`src/rtl/ex_mem_pipe_reg.sv`:
```
// EX/MEM pipeline register with a one-entry skid buffer.
// The head entry drives mem_* directly from flops. The skid entry catches
// one extra bundle when MEM stalls. A saturating counter records stall
// cycles.
module ex_mem_pipe_reg #(
   parameter int unsigned DATA_W = 32,
   parameter int unsigned ADDR_W = 32,
   parameter int unsigned REG_W  = 5,
   parameter int unsigned CNT_W  = 16
) (
   input  logic              clock,
   input  logic              reset,
   input  logic              ex_valid,
   output logic              ex_ready,
   input  logic [DATA_W-1:0] ex_result,
   input  logic [ADDR_W-1:0] ex_addr,
   input  logic [DATA_W-1:0] ex_store_data,
   input  logic [REG_W-1:0]  ex_rd,
   input  logic              ex_mem_write,
   input  logic              ex_reg_write,
   input  logic              flush,
   input  logic              mem_ready,
   output logic              mem_valid,
   output logic [DATA_W-1:0] mem_result,
   output logic [ADDR_W-1:0] mem_addr,
   output logic [DATA_W-1:0] mem_store_data,
   output logic [REG_W-1:0]  mem_rd,
   output logic              mem_mem_write,
   output logic              mem_reg_write,
   output logic [1:0]        occupancy,
   output logic [CNT_W-1:0]  stall_count
);

   typedef struct packed {
      logic [DATA_W-1:0] result;
      logic [ADDR_W-1:0] addr;
      logic [DATA_W-1:0] store_data;
      logic [REG_W-1:0]  rd;
      logic              mem_write;
      logic              reg_write;
   } payload_t;

   typedef enum logic [1:0] {
      EMPTY = 2'd0,
      ONE   = 2'd1,
      FULL  = 2'd2
   } state_t;

   state_t            state_q, state_d;
   payload_t          head_q, head_d;
   payload_t          skid_q, skid_d;
   logic [CNT_W-1:0]  stall_q, stall_d;
   payload_t          ex_pl;
   logic              accept;
   logic              deliver;

   // Handshake flags derived straight from the state flop
   assign ex_ready  = (state_q != FULL);
   assign mem_valid = (state_q != EMPTY);
   assign occupancy = 2'(state_q);
   assign accept    = ex_valid && ex_ready;
   assign deliver   = mem_valid && mem_ready;

   assign ex_pl = '{result:     ex_result,
                    addr:       ex_addr,
                    store_data: ex_store_data,
                    rd:         ex_rd,
                    mem_write:  ex_mem_write,
                    reg_write:  ex_reg_write};

   // Next-state, payload movement and stall counter
   always_comb begin
      state_d = state_q;
      head_d  = head_q;
      skid_d  = skid_q;
      stall_d = stall_q;

      if (flush) begin
         // Kill only the side-effect flags so a killed head can do no harm
         state_d          = EMPTY;
         head_d.mem_write = 1'b0;
         head_d.reg_write = 1'b0;
      end else begin
         unique case (state_q)
            EMPTY: begin
               if (accept) begin
                  state_d = ONE;
                  head_d  = ex_pl;
               end
            end
            ONE: begin
               if (accept && deliver) begin
                  head_d = ex_pl;
               end else if (accept) begin
                  state_d = FULL;
                  skid_d  = ex_pl;
               end else if (deliver) begin
                  state_d = EMPTY;
               end
            end
            FULL: begin
               if (deliver) begin
                  state_d = ONE;
                  head_d  = skid_q;
               end
            end
            default: state_d = EMPTY;
         endcase
      end

      if (mem_valid && !mem_ready && !flush && (stall_q != {CNT_W{1'b1}})) begin
         stall_d = stall_q + CNT_W'(1);
      end
   end

   // State and payload registers with asynchronous clear
   always_ff @(posedge clock or posedge reset) begin
      if (reset) begin
         state_q <= EMPTY;
         head_q  <= '0;
         skid_q  <= '0;
         stall_q <= '0;
      end else begin
         state_q <= state_d;
         head_q  <= head_d;
         skid_q  <= skid_d;
         stall_q <= stall_d;
      end
   end

   assign mem_result     = head_q.result;
   assign mem_addr       = head_q.addr;
   assign mem_store_data = head_q.store_data;
   assign mem_rd         = head_q.rd;
   assign mem_mem_write  = head_q.mem_write;
   assign mem_reg_write  = head_q.reg_write;
   assign stall_count    = stall_q;

endmodule

```
`config.mk`:
```
export PLATFORM = ihp-sg13g2
export DESIGN_NAME = ex_mem_pipe_reg
export DESIGN_NICKNAME = d
export VERILOG_FILES = /design/src/rtl/ex_mem_pipe_reg.sv
export SDC_FILE = /design/constraint.sdc
export NUM_CORES = 1
export LEC_CHECK = 0
export ABC_AREA = 1
export BUFFER_PORTS_ARGS = -buffer_cell sg13g2_buf_4
export CAP_MARGIN = 10
export CORE_MARGIN = 30
export CORE_UTILIZATION = 49
export DETAILED_ROUTE_END_ITERATION = 12
export GPL_ROUTABILITY_DRIVEN = 0
export HOLD_SLACK_MARGIN = 0.12
export PLACE_DENSITY_LB_ADDON = 0.2
export SYNTH_ARGS = -nofsm -noshare
export SYNTH_HDL_FRONTEND = slang
export SYNTH_SLANG_ARGS = --single-unit
```
`constraint.sdc`:
```
create_clock -name clock -period 4.2 [get_ports clock]
set_input_delay 0.42 -clock clock [delete_from_list [all_inputs] [get_ports clock]]
set_output_delay 0.42 -clock clock [all_outputs]
set_load 0.03 [all_outputs]
```
==> results of run 1 <==
## power by group through the flow
stage	Sequential, mW	Clock, mW	Combinational, mW
after floorplan	4.36	0	0.523
after global placement	4.08	0	1.51
after detailed placement	4.09	0	1.54
after CTS	4.08	1.65	1.54
after global routing	4.12	1.73	1.67
final	4.07	1.63	1.51
## cell type report
class	count	area share, %
multi-input combinational	718	25.73
sequential	224	46.89
inverter	123	2.868
clock buffer	33	5.931
timing repair buffer	369	18.58
## worst max-delay path by stage
stage / startpoint / to / slack (ns) / depth (start not counted)
after floorplan: reset / mem_addr[0] / 1.65 / 1
after global placement: ex_valid / mem_store_data[25] / 2.04 / 10
after detailed placement: stall_count[0] / stall_count[12] / 1.91 / 11
after CTS: stall_count[0] / stall_count[12] / 1.90 / 11
after global routing: stall_count[0] / stall_count[11] / 1.60 / 11
final: stall_count[0] / stall_count[12] / 1.90 / 11
## per-stage QoR
step	cell area, sq um	power (mW)	hold WS [ns]
global route	23400	7.523	0.2734
CTS	23400	7.272	0.2791
floorplan	18240	4.884	0.2679
detailed placement	22020	5.629	0.2820
global placement	22020	5.589	0.2786
finish	23400	7.218	0.2875
## cell usage in the layout (no fill, tap or decap)
| cell | count |
|---|---|
| buf_8 | 5 |
| buf_16 | 28 |
| nor2b_1 | 4 |
| buf_2 | 1 |
| xnor2_1 | 4 |
| buf_4 | 230 |
| a21o_1 | 3 |
| nand2b_1 | 1 |
| nand3_1 | 18 |
| a22oi_1 | 1 |
| xor2_1 | 3 |
| nand2_2 | 22 |
| nor3_1 | 1 |
| a21oi_1 | 208 |
| inv_1 | 122 |
| nand2_1 | 122 |
| dfrbpq_1 | 224 |
| nand4_1 | 3 |
| o21ai_1 | 111 |
| nor2_1 | 214 |
| nor3_2 | 3 |
| buf_1 | 138 |
| inv_2 | 1 |
## state kept, by name, summed over array words and instances (netlist names)
register        flops
stall_count        16
mem_mem_write       1
mem_addr           32
mem_reg_write       1
mem_rd              5
occupancy           2
mem_result         32
mem_store_data     32
skid_q            103
## cell families (layout without fill, tap and decap cells)
| group | count (synthesis) | count (layout) |
|---|---|---|
| AOI/OAI and AO/OA | 323 | 323 |
| DFF | 224 | 224 |
| buffers and inverters | 197 | 525 |
| and+or+nand+nor | 388 | 388 |
| xor gates and xnor gates | 7 | 7 |
## critical path, delay by kind of cell (launching register included)
kind	cells	cell delay, ns
buffers and inverters	1	0.24
flip-flops	1	0.24
AND/OR/NAND/NOR	10	1.70
## metal layers
layer / GRT usage (%) / vias to the layer above / wire length, um
Metal5: 0 / - / 0
Metal4: 0.01333 / 0 / 467
Metal3: 12.53 / 80 / 17100
Metal2: 18.88 / 3657 / 20540
Metal1: - / 4485 / -
==> run_results.csv, run 1 <==
group,metric,value,unit
pwr,power.density,308.4,nW/um^2
drt,ant_nets,0,
pwr,clkPwrFrac,22.6,%
floorplan,dieArea,63980,sq um
grt,grt_pass1_wl,58330,um
cts,clock-sinks,224,
floorplan,n_tap_cell,0,
final_layout,nNetsFinal,1577,
synth,synth.top_cell.area_share,60.16,%
final_layout,seq_area,10970,sq um
pwr,internal_power,5.519,mW
timing,relSlewSlack,79.23,%
final_layout,fin_util,64.33,%
grt,grt_overflow,0,
worst_setup_path,rr_endpoint,"stall_count[12]",
synth,synth.distinct_cells,20,
drt,firstDrtPassIters,4,
timing,worst_slack,1.898,ns
floorplan,initial_core_util,50.14,%
synth,syn_inst,1139,
placed_design,dp.cells,1434,
cts,cts_resized,0,
pwr,comb_power_share,21.0,%
grt,grt_antenna_before_repair,0,
min_path,hold_start,"skid_q[18]",
synth,synth_comb_area_leader,"simple AND/OR/NAND/NOR gates",
timing,slew_violations,0,
drt,wire_per_inst,25.98,um
synth,synth_mux_area_share,0,%
floorplan,ios,231,
timing,finalSetupViolCount,0,
floorplan,die_w,252.9,um
worst_setup_path,cp_max_fo,8,
final_layout,layout-drive-gt1-share,19.77,%
synth,synthTopCellsByCount,"dfrbpq_1 (224), nor2_1 (214), a21oi_1 (208), inv_1 (123), nand2_1 (122)",
timing,worst_pin_slew,0.5207,ns
timing,drv_fanout,0,
drt,first_iter_violations,413,
cts,clockBufferDepth,3,
worst_setup_path,crit_path_end_kind,"flip-flop",
floorplan,coreArea,36380,sq um
synth,syn_avg_cell_area,16.01,sq um
worst_setup_path,r2r_cells,11,
timing,grt_setup_unrepaired,"no",
drt,vias,8222,
cts,root_buffer,"buf_8",
synth,synth_warnings,1,
cts,h-tree-depth,2,
worst_setup_path,cp-start-kind,"flip-flop",
drt,via_per_inst,5.605,
timing,setup_tns,0,ns
floorplan,die_h,252.9,um
cts,cts_buffers,33,
worst_setup_path,slowest_delay,0.30,ns
synth,seq_area_frac_synth,60.16,%
worst_setup_path,rrSetupSlack,1.90,ns
status,status,"finished clean",
placed_design,place_hpwl,31080,um
drt,totalWireLength,38110,um
placed_design,portBuffers,230,
pwr,vdd_drop_max,3310,uV
worst_setup_path,crit_chain,"nand2_2, nor3_2, nand4_1, nor3_2, nand3_1, nor3_2, nand3_1, nand2_2, buf_1, nand2_1, nand2_1",
synth,synthXorXnorAreaFrac,0.5570,%
synth,synth_nets,1247,
timing,max_freq,0.4345,GHz
synth,ys_ff_latch,224,
synth,synth-compound-area-share,16.13,%
min_path,hp-class,"flip-flop to flip-flop",
worst_setup_path,path_common_cell,"nor3_2",
pwr,p_sw,1.697,mW
job,drv_cap,0,
min_path,min_to,"skid_q[18]",
grt,grt_max_degree,9,
cts,clkTransAtPathRegs,0.03,ns
cts,cts-hold-fix-buffers,0,
final_layout,syn_to_final_growth,28.31,%
worst_setup_path,crit_arrival,2.48,ns
final_layout,fillers,1813,
cts,cts_setup_buffers,0,
worst_setup_path,crit_type,"flip-flop to flip-flop",
floorplan,rows,50,
final_layout,multiInputGateArea,6022,sq um
synth,yosys-top-cells-area,"dfrbpq_1 (60%), a21oi_1 (10%), nor2_1 (8.5%)",
pwr,cellLeakagePower,984.7,nW
drt,drc_errors,0,
worst_setup_path,regToRegStartpoint,"stall_count[0]",
timing,final_hold_viol_count,0,
grt,track_usage,7.694,%
synth,synthSimpleGateAreaFrac,16.32,%
cts,cts_tree,"built",
pwr,power_frac_seq,56.4,%
synth,synth_area,18240,sq um
synth,synth_flop_cell,"dfrbpq_1",
timing,finalClockSkew,0.005219,ns
final_layout,final_cell_count_no_fill,1467,
placed_design,place_ws,1.915,ns
synth,synth_top_area_cell,"dfrbpq_1",
worst_setup_path,cp.required,4.38,ns
min_path,whs_path_depth,2,
cts,clk_latency,0.30,ns
grt,first_global_vias,8527,
timing,finalCritPeriodShare,54.80,%
worst_setup_path,worst_path_max_delay_cell,"nand3_1",
synth,yosysMostFrequentCell,"dfrbpq_1",
timing,fin_crit,2.302,ns
final_layout,num_antenna_cells,0,
pwr,swShare,23.52,%
Power figures use the tool's default switching activity.
==> inputs of run 2 (changes only) <==
==> constraint.sdc (replaced) <==
create_clock -name clock -period 2.1 [get_ports clock]
set_input_delay 0.21 -clock clock [delete_from_list [all_inputs] [get_ports clock]]
set_output_delay 0.21 -clock clock [all_outputs]
set_load 0.03 [all_outputs]
==> run 2 against run 1 <==
- clock power up 99%
- die area unchanged
- largest cell class unchanged
- global-route usage up 0.47 points
==> run_results.csv, run 2 (same netlist as run 1, synthesis figures left out) <==
group,metric,value,unit
drt,wl_metal2,22260,um
worst_setup_path,worst_path_max_delay_cell,"dfrbpq_1",
final_layout,final_cell_count_no_fill,1585,
placed_design,dp.cells,1449,
timing,relSlewSlack,88.14,%
cts,clk_latency,0.30,ns
timing,finalCritPeriodShare,91.89,%
worst_setup_path,path_common_cell,"nand2_2",
final_layout,top_register,"skid_q",
grt,grt_overflow,0,
timing,drv_fanout,0,
drt,vias,8755,
drt,firstDrtPassIters,4,
cts,clockBufferDepth,3,
final_layout,final_common_cell,"buf_4",
grt,grt_antenna_before_repair,0,
status,status,"finished clean",
drt,drc_errors,0,
floorplan,die_h,252.9,um
drt,first_iter_violations,467,
final_layout,syn_to_final_growth,38.22,%
cts,clkTransAtPathRegs,0.03,ns
drt,totalWireLength,40450,um
final_layout,final_cell_mix,"buf_4 (232), dfrbpq_1 (224), nor2_1 (214)",
timing,max_freq,0.5182,GHz
worst_setup_path,cp_max_fo,8,
final_layout,num_antenna_cells,0,
placed_design,portBuffers,230,
cts,root_buffer,"buf_8",
worst_setup_path,cp-start-kind,"flip-flop",
cts,h-tree-depth,2,
timing,fin_crit,1.930,ns
placed_design,place_hpwl,31200,um
cts,clock-sinks,224,
pwr,power.density,578.9,nW/um^2
timing,worst_slack,0.1704,ns
worst_setup_path,crit_family,"simple AND/OR/NAND/NOR gates",
drt,wire_per_inst,25.52,um
floorplan,die_w,252.9,um
placed_design,place_ws,0.1762,ns
floorplan,dieArea,63980,sq um
timing,finalSetupViolCount,0,
grt,track_usage,8.165,%
worst_setup_path,path_buf_inv,1,
final_layout,fillers,1680,
worst_setup_path,crit_chain,"nand2_2, nor3_2, nand4_1, nor3_2, nand3_1, nor3_2, nand3_1, nand2_2, buf_2, nand2_2, nand2_2",
floorplan,initial_core_util,50.14,%
drt,ant_nets,0,
timing,final_hold_viol_count,0,
worst_setup_path,cp.required,2.28,ns
grt,grt_pass1_wl,62400,um
grt,first_global_vias,9024,
job,drv_cap,0,
timing,finalClockSkew,0.005948,ns
worst_setup_path,crit_path_end_kind,"flip-flop",
final_layout,seq_area,10970,sq um
min_path,hp-class,"input port to flip-flop",
floorplan,coreArea,36380,sq um
timing,slew_violations,0,
cts,cts_buffers,33,
timing,worst_pin_slew,0.2974,ns
floorplan,n_tap_cell,0,
final_layout,nNetsFinal,1695,
pwr,vdd_drop_max,10140,uV
worst_setup_path,crit_arrival,2.11,ns
final_layout,largest_register_ffs,103,
worst_setup_path,slowest_delay,0.24,ns
drt,via_per_inst,5.524,
worst_setup_path,crit_type,"flip-flop to flip-flop",
final_layout,layout-drive-gt1-share,18.99,%
floorplan,ios,231,
drt,dr_wl_metal4,582,um
cts,cts_tree,"built",
floorplan,rows,50,
final_layout,multiInputGateArea,6022,sq um
pwr,cellLeakagePower,912.2,nW
grt,grt_max_degree,9,
drt,dr_wl_metal3,17610,um
## run 2: cell type report
| class | instances | share of cell area, % |
|---|---|---|
| multi-input cells | 718 | 23.89 |
| repair buffers | 487 | 24.40 |
| inverters | 123 | 2.677 |
| clock buffers | 33 | 5.506 |
| flip-flops and latches | 224 | 43.53 |
## run 2: layer usage
layer | share of wire, % | global-route usage [%]
Metal2 | 55 | 20.42
Metal3 | 44 | 12.91
Metal4 | 1.4 | 0.1133
Metal5 | 0 | 0
## run 2: report_power, final
part	internal [mW]	switching, mW
Clock	2.10	1.15
Combinational	1.38	1.83
Sequential	7.67	0.465
Total	11.2	3.44
## run 2: worst paths after layout
path                       slack (ns)  cells after the start            endpoint            from
max                              0.17                     11      stall_count[7]  stall_count[0]
min                              0.13                      3          skid_q[41]      ex_addr[2]
max reg2reg                      0.17                     11      stall_count[7]  stall_count[0]
min reg2reg                      0.29                      2          skid_q[65]      skid_q[65]
max in group asynchronous        1.24                      5  mem_store_data[22]           reset
min in group asynchronous        0.28                      3          skid_q[68]           reset
## run 2: stage by stage
stage / hold WS, ns / setup TNS, ns / cell area [sq um] / utilization (%) / power [mW]
finish: 0.1347 / 0 / 25210 / 69.30 / 14.59
global route: 0.1264 / -0.004260 / 25210 / 69.30 / 15.20
global placement: 0.2776 / 0 / 22160 / 60.91 / 11.18
detailed placement: 0.2828 / 0 / 22160 / 60.91 / 11.27
floorplan: 0.2679 / 0 / 18250 / - / 9.744
CTS: 0.1277 / 0 / 25200 / 69.26 / 14.67
## run 2: timing repair
| action | CTS | global route |
|---|---|---|
| setup buffers | 0 | 2 |
| endpoints found under the setup margin | 0 | 8 |
| hold buffers | 101 | 0 |
| resized for setup | 0 | 0 |
| endpoints found under the hold margin | 101 | 0 |
## run 2: worst reg2reg max path: stages (launching register included)
cell	delay, ns
dfrbpq_1	0.24
nand2_2	0.11
nor3_2	0.17
nand4_1	0.23
nor3_2	0.17
nand3_1	0.14
nor3_2	0.13
nand3_1	0.19
nand2_2	0.13
buf_2	0.19
nand2_2	0.08
nand2_2	0.03
==> inputs of run 3 (changes only) <==
--- a/config.mk
+++ b/config.mk
@@ -6,11 +6,11 @@
 export NUM_CORES = 1
 export LEC_CHECK = 0
 export ABC_AREA = 1
-export BUFFER_PORTS_ARGS = -buffer_cell sg13g2_buf_4
 export CAP_MARGIN = 10
 export CORE_MARGIN = 30
-export CORE_UTILIZATION = 49
+export CORE_UTILIZATION = 50
 export DETAILED_ROUTE_END_ITERATION = 12
+export DONT_BUFFER_PORTS = 1
 export GPL_ROUTABILITY_DRIVEN = 0
 export HOLD_SLACK_MARGIN = 0.12
 export PLACE_DENSITY_LB_ADDON = 0.2
==> run 3 against run 2 <==
- sequential power is 9.1% higher
- maximum frequency is 4.2% higher
- setup slack better by 0.079 ns
- critical path type unchanged
- first-iteration DRC count is 21% lower
- total power is 5.9% lower
- critical path depth stayed put
- design area is 12% lower
- combinational power is 50% lower
- worst hold slack better by 0.0055 ns
- flip-flop and latch count stayed put
==> run_results.csv, run 3 (same netlist as run 1, synthesis figures left out) <==
group,metric,value,unit
grt,grt_max_degree,9,
job,drv_cap,0,
timing,finalSetupViolCount,0,
timing,worst_pin_slew,0.3452,ns
drt,wire_per_inst,27.95,um
timing,final_hold_viol_count,0,
cts,root_buffer,"buf_8",
final_layout,top_register,"skid_q",
pwr,p_total,13.73,mW
timing,drv_fanout,0,
final_layout,nNetsFinal,1486,
drt,via_per_inst,5.874,
cts,clkTransAtPathRegs,0.03,ns
cts,cts_buffers,33,
worst_setup_path,rrSetupSlack,0.25,ns
cts,clk_latency,0.30,ns
final_layout,largest_register_ffs,103,
pwr,vdd_drop_max,10080,uV
grt,grt_overflow,0,
worst_setup_path,worst_path_max_delay_cell,"nand3_1",
min_path,hp-class,"input port to flip-flop",
placed_design,portBuffers,0,
drt,vias,8082,
final_layout,seq_area,10970,sq um
drt,ant_nets,0,
pwr,power.density,621.4,nW/um^2
worst_setup_path,path_buf_inv,2,
final_layout,final_cell_mix,"dfrbpq_1 (224), nor2_1 (214), a21oi_1 (208)",
final_layout,layout-drive-gt1-share,5.596,%
timing,relSlewSlack,86.23,%
timing,finalClockSkew,0.008794,ns
floorplan,rows,50,
grt,first_global_vias,8279,
floorplan,dieArea,63000,sq um
drt,first_iter_violations,368,
worst_setup_path,crit_path_end_kind,"flip-flop",
timing,slew_violations,0,
placed_design,placed_area,19000,sq um
cts,clock-sinks,224,
timing,fin_crit,1.851,ns
cts,cts_tree,"built",
final_layout,num_antenna_cells,0,
floorplan,coreArea,36020,sq um
grt,track_usage,7.961,%
final_layout,final_area,22100,sq um
grt,grt_antenna_before_repair,0,
worst_setup_path,cp-start-kind,"flip-flop",
final_layout,final_common_cell,"dfrbpq_1",
timing,grt_setup_unrepaired,"no",
timing,finalCritPeriodShare,88.14,%
worst_setup_path,cp.required,2.28,ns
cts,h-tree-depth,2,
floorplan,ios,231,
worst_setup_path,crit_type,"flip-flop to flip-flop",
floorplan,die_h,251,um
cts,clockBufferDepth,3,
worst_setup_path,crit_family,"simple AND/OR/NAND/NOR gates",
floorplan,die_w,251,um
final_layout,multiInputGateArea,6022,sq um
worst_setup_path,cp_max_fo,8,
worst_setup_path,crit_arrival,2.03,ns
cts,cts_resized,0,
timing,max_freq,0.5403,GHz
placed_design,place_hpwl,30100,um
status,status,"finished clean",
drt,drc_errors,0,
worst_setup_path,slowest_delay,0.22,ns
worst_setup_path,crit_chain,"nand2_2, nor3_2, nand4_1, nor3_2, nand3_1, nor3_2, nand3_1, buf_1, buf_1, nand3_1, nand2_2",
floorplan,n_tap_cell,0,
final_layout,syn_to_final_growth,21.15,%
drt,totalWireLength,38470,um
floorplan,initial_core_util,50.64,%
pwr,cellLeakagePower,1030,nW
grt,grt_pass1_wl,58580,um
final_layout,fillers,1801,
timing,setup_tns,0,ns
drt,firstDrtPassIters,4,
==> run 3: changes by cell type in the layout (fill, tap and decap cells not counted), sizes merged <==
| cell | delta |
|---|---|
| dlygate4sd3 | +4 |
| buf | -213 |
==> run 3: path summary, 6_finish.rpt <==
kind	start	endpoint	cells after the start
worst min-delay path	ex_valid	occupancy[0]	4
worst max-delay path	stall_count[1]	stall_count[2]	11
worst min register to register	skid_q[35]	skid_q[35]	2
worst max register to register	stall_count[1]	stall_count[2]	11
max in group asynchronous	reset	mem_store_data[24]	4
min in group asynchronous	reset	stall_count[9]	2
==> run 3: timing repair <==
| item | in CTS | in global routing |
|---|---|---|
| endpoints found under the hold margin | 192 | 0 |
| hold buffers | 105 | 0 |
| setup buffers | 0 | 0 |
==> run 3: final cells by class <==
class | instances | area share (%)
inverters | 123 | 3.054
clock buffers | 33 | 6.281
repair buffers | 278 | 13.75
multi-input cells | 718 | 27.25
flip-flops and latches | 224 | 49.66
==> run 3: per-layer routing <==
metal	GRT usage (%)	vias to the layer above	wire, um
Metal5	0	-	0
Metal4	0.06927	0	336
Metal3	12.85	70	17190
Metal2	19.62	3700	20940
Metal1	-	4312	-
==> run 3: worst min-delay path, delay by kind of cell <==
family,cells,cell delay [ns]
AOI/OAI and AO/OA,1,0.04
and+or+nand+nor,3,0.15
==> run 3: metrics by stage <==
step	setup slack [ns]	util [%]	hold slack (ns)	std cells
2_1_floorplan	0.3654	-	0.2679	1139
3_3_place_gp	0.3732	52.74	0.2790	1238
3_5_place_dp	0.2830	52.74	0.2821	1238
4_1_cts	0.2762	61.36	0.1202	1376
5_1_grt	0.05456	61.36	0.1279	1376
6_report	0.2490	61.36	0.1402	1376
==> run 3: power breakdown <==
part,total [mW],switching [mW],internal [mW]
sequential,8.87,1.20,7.68
combinational,1.59,0.933,0.661
clock,3.26,1.16,2.10
